### config.mk
export PLATFORM = asap7
export DESIGN_NAME = ecc_encrypt_sequencer
export DESIGN_NICKNAME = d
export VERILOG_FILES = /design/src/rtl/ecc_encrypt_sequencer_pkg.sv /design/src/rtl/ecc_encrypt_sequencer_nonce_lfsr.sv /design/src/rtl/ecc_encrypt_sequencer.sv
export SDC_FILE = /design/constraint.sdc
export NUM_CORES = 1
export LEC_CHECK = 0
export ABC_CLOCK_PERIOD_IN_PS = 370
export BUFFER_PORTS_ARGS = -buffer_cell BUFx2_ASAP7_75t_R
export CORE_MARGIN = 0.75
export CORE_UTILIZATION = 50
export CORNER = TC
export CTS_BUF_LIST = BUFx16f_ASAP7_75t_R
export DETAILED_ROUTE_END_ITERATION = 8
export GPL_TIMING_DRIVEN = 0
export PLACE_DENSITY = 0.81
export SETUP_SLACK_MARGIN = 2.0
export SYNTH_ARGS = -nofsm -noshare
export SYNTH_HDL_FRONTEND = slang
export SYNTH_SLANG_ARGS = --single-unit
### constraint.sdc
# times in ps, capacitances in fF
create_clock -name clk -period 370 [get_ports clk]
set_input_delay 55.5 -clock clk [delete_from_list [all_inputs] [get_ports clk]]
set_output_delay 55.5 -clock clk [all_outputs]
set_load 3 [all_outputs]
### src/rtl/ecc_encrypt_sequencer_pkg.sv
// ecc_encrypt_sequencer_pkg
// Shared defaults for the ElGamal encryption sequencer: datapath width,
// curve subgroup order, settle window, LFSR feedback/seed and FSM encoding.
// The optional ZEROIZE_EN macro is consumed by ecc_encrypt_sequencer.sv.

package ecc_encrypt_sequencer_pkg;

    // Coordinate and scalar width of the encryptor datapath.
    localparam int DEFAULT_DATAWIDTH = 8;

    // Curve subgroup order n; a usable ephemeral scalar lies in 1..n-1.
    localparam int DEFAULT_ORDER = 19;

    // Cycles the encryptor inputs are held before the results are captured.
    localparam int DEFAULT_SETTLE_CYCLES = 4;

    // Galois LFSR feedback mask and the seed used at reset / for zero loads.
    localparam logic [7:0] DEFAULT_LFSR_TAPS = 8'hB8;
    localparam logic [7:0] DEFAULT_LFSR_SEED = 8'h01;

    // FSM state encoding, kept as plain constants for legacy tooling.
    typedef logic [1:0] state_t;

    localparam state_t ST_IDLE   = 2'd0;
    localparam state_t ST_NONCE  = 2'd1;
    localparam state_t ST_SETTLE = 2'd2;
    localparam state_t ST_OUTPUT = 2'd3;

    // Width of the saturating rejection counter.
    localparam int REJECT_CNT_W = 16;

endpackage

### src/rtl/ecc_encrypt_sequencer_nonce_lfsr.sv
// ecc_encrypt_sequencer_nonce_lfsr
// Ephemeral-scalar source for the encryption sequencer. Holds a Galois LFSR
// that steps only when the sequencer asks for a new candidate, accepts a
// seed load with priority over stepping (a zero seed is replaced by SEED so
// the register can never lock up at zero), and flags whether the current
// value is a usable scalar in 1..ORDER-1.

module ecc_encrypt_sequencer_nonce_lfsr
    import ecc_encrypt_sequencer_pkg::*;
#(
    parameter int             W     = DEFAULT_DATAWIDTH,
    parameter int             ORDER = DEFAULT_ORDER,
    parameter logic [W-1:0]   TAPS  = W'(DEFAULT_LFSR_TAPS),
    parameter logic [W-1:0]   SEED  = W'(DEFAULT_LFSR_SEED)
) (
    input  logic         clk,
    input  logic         rst,
    input  logic         advance,
    input  logic         seed_load,
    input  logic [W-1:0] seed_value,
    output logic [W-1:0] value,
    output logic         candidate_ok
);

    localparam logic [W-1:0] ORDER_W = W'(ORDER);

    logic [W-1:0] step_value;
    logic [W-1:0] load_value;

    // Next LFSR value and the zero-substituted seed, both pure decode.
    always_comb begin
        step_value = value[0] ? ((value >> 1) ^ TAPS) : (value >> 1);
        load_value = (seed_value == '0) ? SEED : seed_value;
    end

    // LFSR register: reset to SEED, seed load wins over stepping.
    // NOTE: sequential state is assigned with <= so every register samples
    // the pre-edge values of its inputs regardless of statement order.
    always_ff @(posedge clk) begin
        if (rst) begin
            value <= SEED;
        end else if (seed_load) begin
            value <= load_value;
        end else if (advance) begin
            value <= step_value;
        end
    end

    // A candidate is usable when it lies strictly between 0 and ORDER.
    assign candidate_ok = (value != '0) && (value < ORDER_W);

endmodule

### src/rtl/ecc_encrypt_sequencer.sv
// ecc_encrypt_sequencer
// Sequential front end for the combinational ElGamal encryptor. A message
// point is accepted over msg_valid/msg_ready, a fresh scalar k in
// 1..ORDER-1 is drawn from the nonce LFSR by rejection sampling, k and the
// message are held on the encryptor inputs for SETTLE_CYCLES cycles, and the
// resulting (C1, C2) pair is registered and offered over out_valid/out_ready.
// Optional build macro: ZEROIZE_EN clears k_out on the capture edge and the
// held message on the output handshake, so secrets never outlive their use.

module ecc_encrypt_sequencer
    import ecc_encrypt_sequencer_pkg::*;
#(
    parameter int                     DATAWIDTH     = DEFAULT_DATAWIDTH,
    parameter int                     ORDER         = DEFAULT_ORDER,
    parameter int                     SETTLE_CYCLES = DEFAULT_SETTLE_CYCLES,
    parameter logic [DATAWIDTH-1:0]   LFSR_TAPS     = DATAWIDTH'(DEFAULT_LFSR_TAPS),
    parameter logic [DATAWIDTH-1:0]   LFSR_SEED     = DATAWIDTH'(DEFAULT_LFSR_SEED)
) (
    input  logic                     clk,
    input  logic                     rst,

    input  logic                     msg_valid,
    output logic                     msg_ready,
    input  logic [DATAWIDTH-1:0]     msg_x,
    input  logic [DATAWIDTH-1:0]     msg_y,

    input  logic                     seed_load,
    input  logic [DATAWIDTH-1:0]     seed_value,

    output logic [DATAWIDTH-1:0]     k_out,
    output logic [DATAWIDTH-1:0]     Mx_out,
    output logic [DATAWIDTH-1:0]     My_out,

    input  logic [DATAWIDTH-1:0]     C1x_in,
    input  logic [DATAWIDTH-1:0]     C1y_in,
    input  logic [DATAWIDTH-1:0]     C2x_in,
    input  logic [DATAWIDTH-1:0]     C2y_in,

    output logic                     out_valid,
    input  logic                     out_ready,
    output logic [DATAWIDTH-1:0]     C1x,
    output logic [DATAWIDTH-1:0]     C1y,
    output logic [DATAWIDTH-1:0]     C2x,
    output logic [DATAWIDTH-1:0]     C2y,

    output logic                     busy,
    output logic [REJECT_CNT_W-1:0]  reject_cnt
);

    // Settle counter counts SETTLE_CYCLES-1 down to 0.
    localparam int CNT_W = (SETTLE_CYCLES > 1) ? $clog2(SETTLE_CYCLES) : 1;
    localparam logic [CNT_W-1:0] SETTLE_LOAD = CNT_W'(SETTLE_CYCLES - 1);
    localparam logic [REJECT_CNT_W-1:0] REJECT_MAX = '1;

    state_t               state;
    state_t               state_next;
    logic [CNT_W-1:0]     settle_cnt;

    logic [DATAWIDTH-1:0] lfsr_value;
    logic                 candidate_ok;

    logic                 accept;
    logic                 nonce_eval;
    logic                 nonce_hit;
    logic                 nonce_miss;
    logic                 settle_done;
    logic                 out_fire;

    // ------------------------------------------------------------------
    // Nonce source
    // ------------------------------------------------------------------
    ecc_encrypt_sequencer_nonce_lfsr #(
        .W     (DATAWIDTH),
        .ORDER (ORDER),
        .TAPS  (LFSR_TAPS),
        .SEED  (LFSR_SEED)
    ) u_nonce_lfsr (
        .clk          (clk),
        .rst          (rst),
        .advance      (state == ST_NONCE),
        .seed_load    (seed_load),
        .seed_value   (seed_value),
        .value        (lfsr_value),
        .candidate_ok (candidate_ok)
    );

    // ------------------------------------------------------------------
    // Event decode
    // ------------------------------------------------------------------

    // Per-state events; a seed load in NONCE suppresses that cycle's candidate.
    always_comb begin
        accept      = (state == ST_IDLE) && msg_valid;
        nonce_eval  = (state == ST_NONCE) && !seed_load;
        nonce_hit   = nonce_eval && candidate_ok;
        nonce_miss  = nonce_eval && !candidate_ok;
        settle_done = (state == ST_SETTLE) && (settle_cnt == '0);
        out_fire    = (state == ST_OUTPUT) && out_ready;
    end

    // Next-state logic.
    // NOTE: state_next gets a default before the case so no path leaves it
    // unassigned, which would otherwise infer a latch.
    always_comb begin
        state_next = state;
        case (state)
            ST_IDLE:   if (accept)      state_next = ST_NONCE;
            ST_NONCE:  if (nonce_hit)   state_next = ST_SETTLE;
            ST_SETTLE: if (settle_done) state_next = ST_OUTPUT;
            ST_OUTPUT: if (out_fire)    state_next = ST_IDLE;
            default:                    state_next = ST_IDLE;
        endcase
    end

    // State register.
    always_ff @(posedge clk) begin
        if (rst) begin
            state <= ST_IDLE;
        end else begin
            state <= state_next;
        end
    end

    // Settle window counter, loaded when k is chosen and run down in SETTLE.
    always_ff @(posedge clk) begin
        if (rst) begin
            settle_cnt <= '0;
        end else if (nonce_hit) begin
            settle_cnt <= SETTLE_LOAD;
        end else if ((state == ST_SETTLE) && (settle_cnt != '0)) begin
            settle_cnt <= settle_cnt - 1'b1;
        end
    end

    // ------------------------------------------------------------------
    // Encryptor input registers
    // ------------------------------------------------------------------

    // Message point held on the encryptor inputs for the whole request.
    always_ff @(posedge clk) begin
        if (rst) begin
            Mx_out <= '0;
            My_out <= '0;
        end else if (accept) begin
            Mx_out <= msg_x;
            My_out <= msg_y;
`ifdef ZEROIZE_EN
        end else if (out_fire) begin
            Mx_out <= '0;
            My_out <= '0;
`endif
        end
    end

    // Ephemeral scalar, latched from the first in-range LFSR candidate.
    always_ff @(posedge clk) begin
        if (rst) begin
            k_out <= '0;
        end else if (nonce_hit) begin
            k_out <= lfsr_value;
`ifdef ZEROIZE_EN
        end else if (settle_done) begin
            k_out <= '0;
`endif
        end
    end

    // ------------------------------------------------------------------
    // Ciphertext capture and bookkeeping
    // ------------------------------------------------------------------

    // Ciphertext registers sample the encryptor when the window closes.
    always_ff @(posedge clk) begin
        if (rst) begin
            C1x <= '0;
            C1y <= '0;
            C2x <= '0;
            C2y <= '0;
        end else if (settle_done) begin
            C1x <= C1x_in;
            C1y <= C1y_in;
            C2x <= C2x_in;
            C2y <= C2y_in;
        end
    end

    // Saturating count of out-of-range candidates.
    always_ff @(posedge clk) begin
        if (rst) begin
            reject_cnt <= '0;
        end else if (nonce_miss && (reject_cnt != REJECT_MAX)) begin
            reject_cnt <= reject_cnt + 1'b1;
        end
    end

    // Handshake and status decodes; msg_ready is forced low during reset.
    assign msg_ready = (state == ST_IDLE) && !rst;
    assign out_valid = (state == ST_OUTPUT);
    assign busy      = (state != ST_IDLE);

endmodule

==> results of run 1 <==
sequential cells by signal, summed over array words and instances (netlist names):
signal,cells
C1x,8
C1y,8
C2x,8
C2y,8
Mx_out,8
My_out,8
k_out,8
reject_cnt,16
settle_cnt,2
state,2
u_nonce_lfsr.value,8
cell families after synthesis:
group,count (synthesis)
compound gates,131
xor+xnor,5
flops,84
simple gates,102
buf+inv,121
through the flow:
stage               cell area, sq um  hold slack (ps)   util  cells
floorplan                       55.1             56.9      -    443
global placement                67.2             58.7  0.625    654
detailed placement              67.2             60.1  0.625    654
CTS                             70.4             39.5  0.655    670
global route                    70.4             38.6  0.655    670
finish                          70.4             40.7  0.655    670
worst register-to-register path, stage delays in order (launching register included):
cell and delay, ps:
DFFHQNx1 71, OA211x2 58, OA221x2 42, OR5x2 63, OAI21x1 18, AND3x2 29
report_power, final:
part           internal [mW]  total, mW  switching (mW)
Sequential             0.296      0.306         0.00944
Clock                  0.170      0.277           0.107
Combinational         0.0668      0.138          0.0712
Total                  0.534      0.721           0.188
cell usage in the layout, fill, tap and decap left out:
master	Yosys	routed
NAND3x1	1	1
BUFx6f	2	2
DFFHQNx1	84	84
XNOR2x1	2	2
BUFx3	1	1
INVx1	89	92
AOI211x1	1	1
AND3x1	17	17
AO221x1	1	1
BUFx2	28	163
XOR2x2	1	1
AND4x1	1	1
NOR3x1	1	1
OR3x1	10	10
INVx2	1	5
AOI21x1	2	2
NAND2x1	31	31
OA21x2	9	9
OR2x2	5	5
AO21x1	47	47
BUFx16f	0	9
NOR2x1	10	10
AND2x2	9	9
XNOR2x2	2	2
OR5x2	1	1
OR4x1	10	10
OA211x2	65	65
OAI21x1	5	5
AND5x1	3	3
AND3x2	2	2
OA221x2	1	1
OR5x1	1	1
area by class of cell:
type	count	share of cell area
flip-flops and latches	84	0.348
inverters	90	0.0561
multi-input cells	238	0.344
repair buffers	135	0.140
well taps	76	0.0315
clock inverters	7	0.00518
plain buffers	31	0.0344
clock buffers	9	0.0410
worst max path at each step:
stage                     cells past startpoint                  start             end  slack (ps)
after CTS                                     5  u_nonce_lfsr.value[3]  reject_cnt[12]          77
after global placement                        5  u_nonce_lfsr.value[3]  reject_cnt[12]          78
after floorplan                               5  u_nonce_lfsr.value[3]  reject_cnt[12]          89
after global routing                          5  u_nonce_lfsr.value[3]  reject_cnt[12]          66
final                                         5  u_nonce_lfsr.value[3]  reject_cnt[12]          74
after detailed placement                      5  u_nonce_lfsr.value[3]  reject_cnt[12]          74
layer usage:
metal / global-route usage / share of wire / vias to the layer above
M1: - / - / 1769
M2: 0.227 / 0.40 / 2254
M3: 0.185 / 0.46 / 270
M4: 0.0296 / 0.083 / 81
M5: 0.0391 / 0.056 / 0
M6: 0 / 0 / 0
M7: 0 / 0 / -
==> results.json, run 1 <==
{
  "outcome": "finished clean",
  "dr_wl_m4_microns": 95,
  "min_from": "msg_y[4]",
  "synthCells": 443,
  "reg2reg_from": "u_nonce_lfsr.value[3]",
  "cts-root-buf": "BUFx16f",
  "start_kind": "register",
  "io_buffer_count": 135,
  "m3WireLength_microns": 530,
  "gp_congestion": 0.521,
  "r2r-end": "reject_cnt[12]",
  "fp.dieW_microns": 12.0,
  "drv_slew": 0,
  "synth-seq-cells": 84,
  "grt_pass1_vias": 4228,
  "wl_m2_microns": 457,
  "n_antenna_cell": 0,
  "synthXorXnorAreaFrac": 0.0151,
  "synth.top_cell.area_share": 0.445,
  "synth.avg_cell_area_sq_um": 0.124,
  "crit_slowest_cell": "DFFHQNx1",
  "insertion_delay_ps": 48,
  "synth_cell_type_count": 31,
  "min_to": "My_out[4]",
  "power_mw": 0.721,
  "worstSetupPathType": "reg2reg",
  "cellPowerDensity_mw_per_mm2": 10200,
  "htreeDepth": 3,
  "place_ws_ps": 74.4,
  "cp.required_ps": 404,
  "ff2ff_path_depth": 5,
  "wl_per_cell_microns": 1.71,
  "num_vias": 4374,
  "die_h_microns": 12.0,
  "synth_compound_area_frac": 0.254,
  "slew_headroom": 0.807,
  "synth_common_cells": "INVx1 (89), DFFHQNx1 (84), OA211x2 (65), AO21x1 (47), NAND2x1 (31)",
  "cts_buffers": 9,
  "routed_wl_microns": 1150,
  "filler_cell_count": 585,
  "drc": 0,
  "cts_resized": 0,
  "die_area_sq_um": 144,
  "crit_chain": "OA211x2 > OA221x2 > OR5x2 > OAI21x1 > AND3x2",
  "synth_top_flop_cell": "DFFHQNx1",
  "min_path_cells": 2,
  "grt_util_all_layers": 0.0981,
  "ir_worst_vdd_mv": 6.54,
  "max_stage_delay_ps": 71,
  "cts_tree": "built",
  "fin_ws_ps": 74.1,
  "period_needed_ps": 296,
  "worstMarginPinSlew_ps": 61.8,
  "grt_first_pass_wirelength_microns": 1900,
  "vias_per_cell": 6.53,
  "rows": 38,
  "syn-num-nets": 504,
  "dr.pass1.iters": 3,
  "synthAdderAreaFrac": 0,
  "final-seq-area_sq_um": 24.5,
  "fin_tns_setup_ps": 0,
  "synthTopCellsByArea": "DFFHQNx1 (44%), OA211x2 (14%), AO21x1 (7.5%), INVx1 (7.1%), NAND2x1 (4.9%)",
  "grt_max_degree": 13,
  "core_area_sq_um": 107,
  "post_cts.repair.setup_buffers": 0,
  "overflow": 0,
  "synth_most_common_cell": "INVx1",
  "r2r_slack_ps": 74,
  "synth_comb_area_leader": "compound AO/OA/AOI/OAI gates",
  "cts_hold_buf": 0,
  "cp_max_fo": 6,
  "hpwlAfterDp_microns": 871,
  "drtIter0Drc": 98,
  "rsz0062_at_grt": "false",
  "cap_violations": 0,
  "drive_above_1_share": 0.463,
  "cts_buffer_depth": 2,
  "yosysWarnings": 1,
  "finalCritPeriodShare": 0.800,
  "antenna_left": 0,
  "setup_viol": 0,
  "critical_path.endpoint_type": "register",
  "nets": 650,
  "leakagePower_nw": 67.9,
  "finalClockSkew_ps": 4.78,
  "start_util": 0.513,
  "arrival_ps": 330,
  "clock.fmax_mhz": 3380,
  "finalHoldViolations": 0,
  "seq_area_frac_synth": 0.445,
  "ios": 136,
  "clock-sinks": 84,
  "worst-path-buf-inv": 0,
  "syn_area_sq_um": 55.1,
  "path_delay_family": "compound AO/OA/AOI/OAI gates",
  "synth_largest_area_cell": "DFFHQNx1",
  "min_path_type": "in2reg",
  "yosys.area_share.simple": 0.171,
  "clk_pin_slew_ps": 11,
  "area_delta_synth_final_pct": 27.8,
  "multiInputGateArea_sq_um": 24.2,
  "async_flop_share": 0
}
(Power assumes the default switching activity.)
==> run 2: changes to the inputs <==
--- a/config.mk
+++ b/config.mk
@@ -5,7 +5,7 @@
 export SDC_FILE = /design/constraint.sdc
 export NUM_CORES = 1
 export LEC_CHECK = 0
-export ABC_CLOCK_PERIOD_IN_PS = 370
+export ABC_CLOCK_PERIOD_IN_PS = 290
 export BUFFER_PORTS_ARGS = -buffer_cell BUFx2_ASAP7_75t_R
 export CORE_MARGIN = 0.75
 export CORE_UTILIZATION = 50
==> constraint.sdc (replaced) <==
# times in ps, capacitances in fF
create_clock -name clk -period 290 [get_ports clk]
set_input_delay 43.5 -clock clk [delete_from_list [all_inputs] [get_ports clk]]
set_output_delay 43.5 -clock clk [all_outputs]
set_load 3 [all_outputs]
==> results.json, run 2 (same netlist as run 1, synthesis figures left out) <==
{
  "outcome": "finished clean",
  "drv_slew": 0,
  "finalHoldViolations": 0,
  "grt_util_all_layers": 0.0984,
  "fp.dieW_microns": 12.0,
  "grt_pass1_vias": 4230,
  "finalCritPeriodShare": 0.970,
  "dp.cells": 654,
  "die_h_microns": 12.0,
  "slew_headroom": 0.812,
  "final_cell_mix": "BUFx2 (163), INVx1 (92), DFFHQNx1 (84)",
  "r2r_slack_ps": 9,
  "die_area_sq_um": 144,
  "cts_hold_buf": 0,
  "n_antenna_cell": 0,
  "largest_register": "reject_cnt",
  "gp_congestion": 0.521,
  "nets": 653,
  "cts_buffers": 9,
  "worstMarginPinSlew_ps": 60.3,
  "worstSetupPathType": "reg2reg",
  "critical_path.endpoint_type": "register",
  "clk_pin_slew_ps": 11,
  "wl_per_cell_microns": 1.71,
  "grt_max_degree": 13,
  "m3WireLength_microns": 531,
  "dpl_cell_area_sq_um": 67.2,
  "io_buffer_count": 135,
  "area_delta_synth_final_pct": 28.3,
  "finalClockSkew_ps": 4.60,
  "cellPowerDensity_mw_per_mm2": 13000,
  "drc": 0,
  "leakagePower_nw": 68.5,
  "cts_tree": "built",
  "core_area_sq_um": 107,
  "worst-path-buf-inv": 2,
  "max_stage_delay_ps": 67,
  "path_delay_family": "simple AND/OR/NAND/NOR gates",
  "cts_buffer_depth": 2,
  "ios": 136,
  "dr_wl_m4_microns": 100,
  "rows": 38,
  "hpwlAfterDp_microns": 871,
  "htreeDepth": 3,
  "cp_max_fo": 9,
  "antenna_left": 0,
  "largest_register_ff_count": 16,
  "wl_m2_microns": 453,
  "num_vias": 4366,
  "cp.required_ps": 325,
  "clock-sinks": 84,
  "finalNonFillerCells": 673,
  "drive_above_1_share": 0.467,
  "final_common_cell": "BUFx2",
  "vias_per_cell": 6.49,
  "overflow": 0,
  "insertion_delay_ps": 48,
  "crit_slowest_cell": "DFFHQNx1",
  "period_needed_ps": 281,
  "clock.fmax_mhz": 3550,
  "cts-root-buf": "BUFx16f",
  "start_kind": "register",
  "routed_wl_microns": 1150,
  "crit_chain": "INVx2 > OR3x2 > OR4x1 > BUFx2 > OA211x2 > NOR2x1",
  "drtIter0Drc": 92,
  "min_path_type": "in2reg",
  "dr.pass1.iters": 4,
  "filler_cell_count": 582,
  "cap_violations": 0,
  "setup_viol": 0,
  "rsz0062_at_grt": "true",
  "power_mw": 0.922,
  "arrival_ps": 317,
  "ir_worst_vdd_mv": 8.35,
  "finalCoreUtilization": 0.658,
  "grt_first_pass_wirelength_microns": 1910,
  "final_cell_area_sq_um": 70.7,
  "start_util": 0.513,
  "whs_ps": 28.7
}
[run 2: worst reg2reg max path: stages (launching register included)]
cell	delay (ps)
DFFHQNx1	67
INVx2	28
OR3x2	49
OR4x1	40
BUFx2	31
OA211x2	44
NOR2x1	11
[run 2: area by class of cell]
class                   instances  area (sq um)  area share
flip-flops and latches         84          24.5       0.347
multi-input cells             238          24.2       0.343
repair buffers                138          10.1       0.143
inverters                      90          3.95      0.0559
clock buffers                   9          2.89      0.0408
plain buffers                  31          2.42      0.0342
well taps                      76          2.22      0.0314
clock inverters                 7         0.365     0.00516
[run 2: report_power, final]
part | internal [mW] | total, mW | switching [mW]
clock network | 0.217 | 0.354 | 0.137
registers | 0.378 | 0.389 | 0.0110
logic | 0.0862 | 0.178 | 0.0921
[run 2: routing by layer]
| layer | up-vias | global-route usage | part of all wire |
|---|---|---|---|
| M3 | 283 | 0.186 | 0.46 |
| M1 | 1775 | - | - |
| M4 | 81 | 0.0296 | 0.087 |
| M5 | 0 | 0.0391 | 0.055 |
| M6 | 0 | 0 | 0 |
| M7 | - | 0 | 0 |
| M2 | 2227 | 0.228 | 0.39 |
[run 2: path summary, 6_finish.rpt]
check	startpoint	endpoint	cells past startpoint
worst min-delay path	msg_y[4]	My_out[4]	2
worst max register to register	state[1]	settle_cnt[0]	6
worst min register to register	reject_cnt[15]	reject_cnt[15]	1
worst max-delay path	state[1]	settle_cnt[0]	6
[run 2: repair_timing]
| action | CTS | global route |
|---|---|---|
| gates cloned | 0 | 0 |
| setup endpoints to repair | 7 | 3 |
| pin swaps | 0 | 1 |
| setup buffers | 2 | 1 |
| gates resized for setup | 0 | 1 |
[run 2: per-stage QoR]
step                      worst slack [ps]  TNS (ps)
after floorplan                       8.81         0
after global placement               -2.49     -4.29
after detailed placement             -5.63     -16.2
after CTS                             6.10         0
after global routing                 0.717         0
final                                 8.58         0
==> run 3: changes to the inputs <==
--- a/config.mk
+++ b/config.mk
@@ -8,12 +8,12 @@
 export ABC_CLOCK_PERIOD_IN_PS = 290
 export BUFFER_PORTS_ARGS = -buffer_cell BUFx2_ASAP7_75t_R
 export CORE_MARGIN = 0.75
-export CORE_UTILIZATION = 50
+export CORE_UTILIZATION = 54
 export CORNER = TC
-export CTS_BUF_LIST = BUFx16f_ASAP7_75t_R
+export CTS_BUF_LIST = BUFx2_ASAP7_75t_R
 export DETAILED_ROUTE_END_ITERATION = 8
 export GPL_TIMING_DRIVEN = 0
-export PLACE_DENSITY = 0.81
+export PLACE_DENSITY = 0.86
 export SETUP_SLACK_MARGIN = 2.0
 export SYNTH_ARGS = -nofsm -noshare
 export SYNTH_HDL_FRONTEND = slang
==> results.json, run 3 (same netlist as run 1, synthesis figures left out) <==
{
  "outcome": "finished clean",
  "clk_pin_slew_ps": 39,
  "io_buffer_count": 135,
  "wl_m2_microns": 455,
  "ios": 136,
  "min_path_cells": 3,
  "clock.fmax_mhz": 3510,
  "min_from": "out_ready",
  "die_area_sq_um": 135,
  "cts_buffer_depth": 2,
  "p_seq_frac": 0.524,
  "slew_headroom": 0.816,
  "critical_path.endpoint_type": "register",
  "final_common_cell": "BUFx2",
  "insertion_delay_ps": 66,
  "antenna_left": 0,
  "cap_violations": 0,
  "drv_slew": 0,
  "cp.required_ps": 348,
  "grt_pass1_vias": 4245,
  "largest_register_ff_count": 16,
  "pwr-share-comb": 0.268,
  "overflow": 0,
  "core_area_sq_um": 100,
  "dpl_cell_area_sq_um": 67.1,
  "start_util": 0.549,
  "die_h_microns": 11.6,
  "wl_per_cell_microns": 1.67,
  "period_needed_ps": 285,
  "max_stage_delay_ps": 70,
  "grt_util_all_layers": 0.102,
  "cellPowerDensity_mw_per_mm2": 10000,
  "crit_slowest_cell": "OR5x2",
  "power_mw": 0.728,
  "start_kind": "register",
  "rows": 37,
  "fp.dieW_microns": 11.6,
  "ff2ff_path_depth": 6,
  "p_sw_frac": 0.299,
  "final_cell_area_sq_um": 72.5,
  "htreeDepth": 3,
  "reg2reg_from": "u_nonce_lfsr.value[0]",
  "drc": 0,
  "cts-root-buf": "BUFx2",
  "hpwlAfterDp_microns": 871,
  "vias_per_cell": 6.37,
  "dr_wl_m4_microns": 117,
  "n_antenna_cell": 0,
  "gp_congestion": 0.535,
  "drive_above_1_share": 0.514,
  "finalHoldViolations": 0,
  "num_vias": 4611,
  "cp_max_fo": 5,
  "routed_wl_microns": 1210,
  "nets": 708,
  "largest_register": "reject_cnt",
  "min_path_type": "in2reg",
  "clock-sinks": 84,
  "finalCritPeriodShare": 0.983,
  "arrival_ps": 343,
  "cts_buffers": 9,
  "leakagePower_nw": 68.8,
  "finalCoreUtilization": 0.722,
  "worstSetupPathType": "reg2reg",
  "clkPwrFrac": 0.208,
  "grt_first_pass_wirelength_microns": 1830,
  "p_int_mw": 0.510,
  "p_sw_mw": 0.218,
  "ir_worst_vdd_mv": 4.71,
  "m3WireLength_microns": 576,
  "finalClockSkew_ps": 7.19,
  "rsz0062_at_grt": "true",
  "dr.pass1.iters": 4,
  "crit_chain": "BUFx6f > OA211x2 > OA221x2 > OR5x2 > OAI21x1 > AND3x2",
  "r2r_slack_ps": 5,
  "r2r-end": "reject_cnt[12]",
  "drtIter0Drc": 131,
  "grt_max_degree": 13,
  "setup_viol": 0,
  "area_delta_synth_final_pct": 31.5,
  "cts_tree": "built",
  "min_to": "state[1]",
  "final_cell_mix": "BUFx2 (222), INVx1 (89), DFFHQNx1 (84)",
  "worstMarginPinSlew_ps": 58.8
}
[run 3: how the worst max path moves through the flow]
| stage | startpoint | to | slack (ps) |
|---|---|---|---|
| final | u_nonce_lfsr.value[0] | reject_cnt[12] | 5 |
| after CTS | reject_cnt[1] | reject_cnt[12] | 2 |
| after detailed placement | u_nonce_lfsr.value[3] | reject_cnt[12] | -6 |
| after global placement | u_nonce_lfsr.value[3] | reject_cnt[12] | -3 |
| after floorplan | u_nonce_lfsr.value[3] | reject_cnt[12] | 9 |
| after global routing | u_nonce_lfsr.value[0] | reject_cnt[12] | -0.5 |
[run 3: timing repair]
| action | in CTS | in global routing |
|---|---|---|
| hold buffers | 0 | 49 |
| setup buffers | 3 | 6 |
| resized for setup | 0 | 1 |
| setup endpoints to repair | 11 | 8 |
| pin swaps | 0 | 5 |
| hold endpoints to repair | 0 | 49 |
[run 3: worst max-delay path, delay by kind of cell (launching register included)]
family          cells  cell delay (ps)
compound gates      3               95
simple gates        2               99
buf+inv             1               23
flops               1               60
[run 3: layer usage]
| layer | part of all wire | track usage | vias to the layer above |
|---|---|---|---|
| M7 | 0 | 0 | - |
| M6 | 0 | 0 | 0 |
| M5 | 0.050 | 0.0423 | 0 |
| M4 | 0.097 | 0.0314 | 87 |
| M3 | 0.48 | 0.199 | 306 |
| M2 | 0.38 | 0.228 | 2336 |
| M1 | - | - | 1882 |
[run 3: area by class of cell]
type | instances | area (sq um)
Fill cell | 546 | 27.9
Sequential cell | 84 | 24.5
Multi-Input combinational cell | 238 | 24.2
Timing Repair Buffer | 193 | 14.2
Inverter | 90 | 3.95
Buffer | 31 | 2.43
Tap cell | 74 | 2.16
Clock buffer | 11 | 0.802
Clock inverter | 3 | 0.204
[run 3: power by group through the flow]
| stage | Combinational, mW | Sequential (mW) | Clock [mW] |
|---|---|---|---|
| 2_1_floorplan | 0.130 | 0.397 | 0 |
| 3_3_place_gp | 0.174 | 0.398 | 0 |
| 3_5_place_dp | 0.176 | 0.398 | 0 |
| 4_1_cts | 0.179 | 0.382 | 0.153 |
| 5_1_grt | 0.204 | 0.382 | 0.163 |
| 6_report | 0.195 | 0.382 | 0.151 |
[run 3: stage by stage]
step	setup TNS, ps	hold slack [ps]	std cells	worst slack (ps)
after floorplan	0	56.9	443	8.81
after global placement	-5.20	58.6	652	-2.91
after detailed placement	-13.0	59.0	652	-5.81
after CTS	0	1.09	669	2.46
after global routing	-0.483	0.183	724	-0.483
final	0	5.09	724	4.99
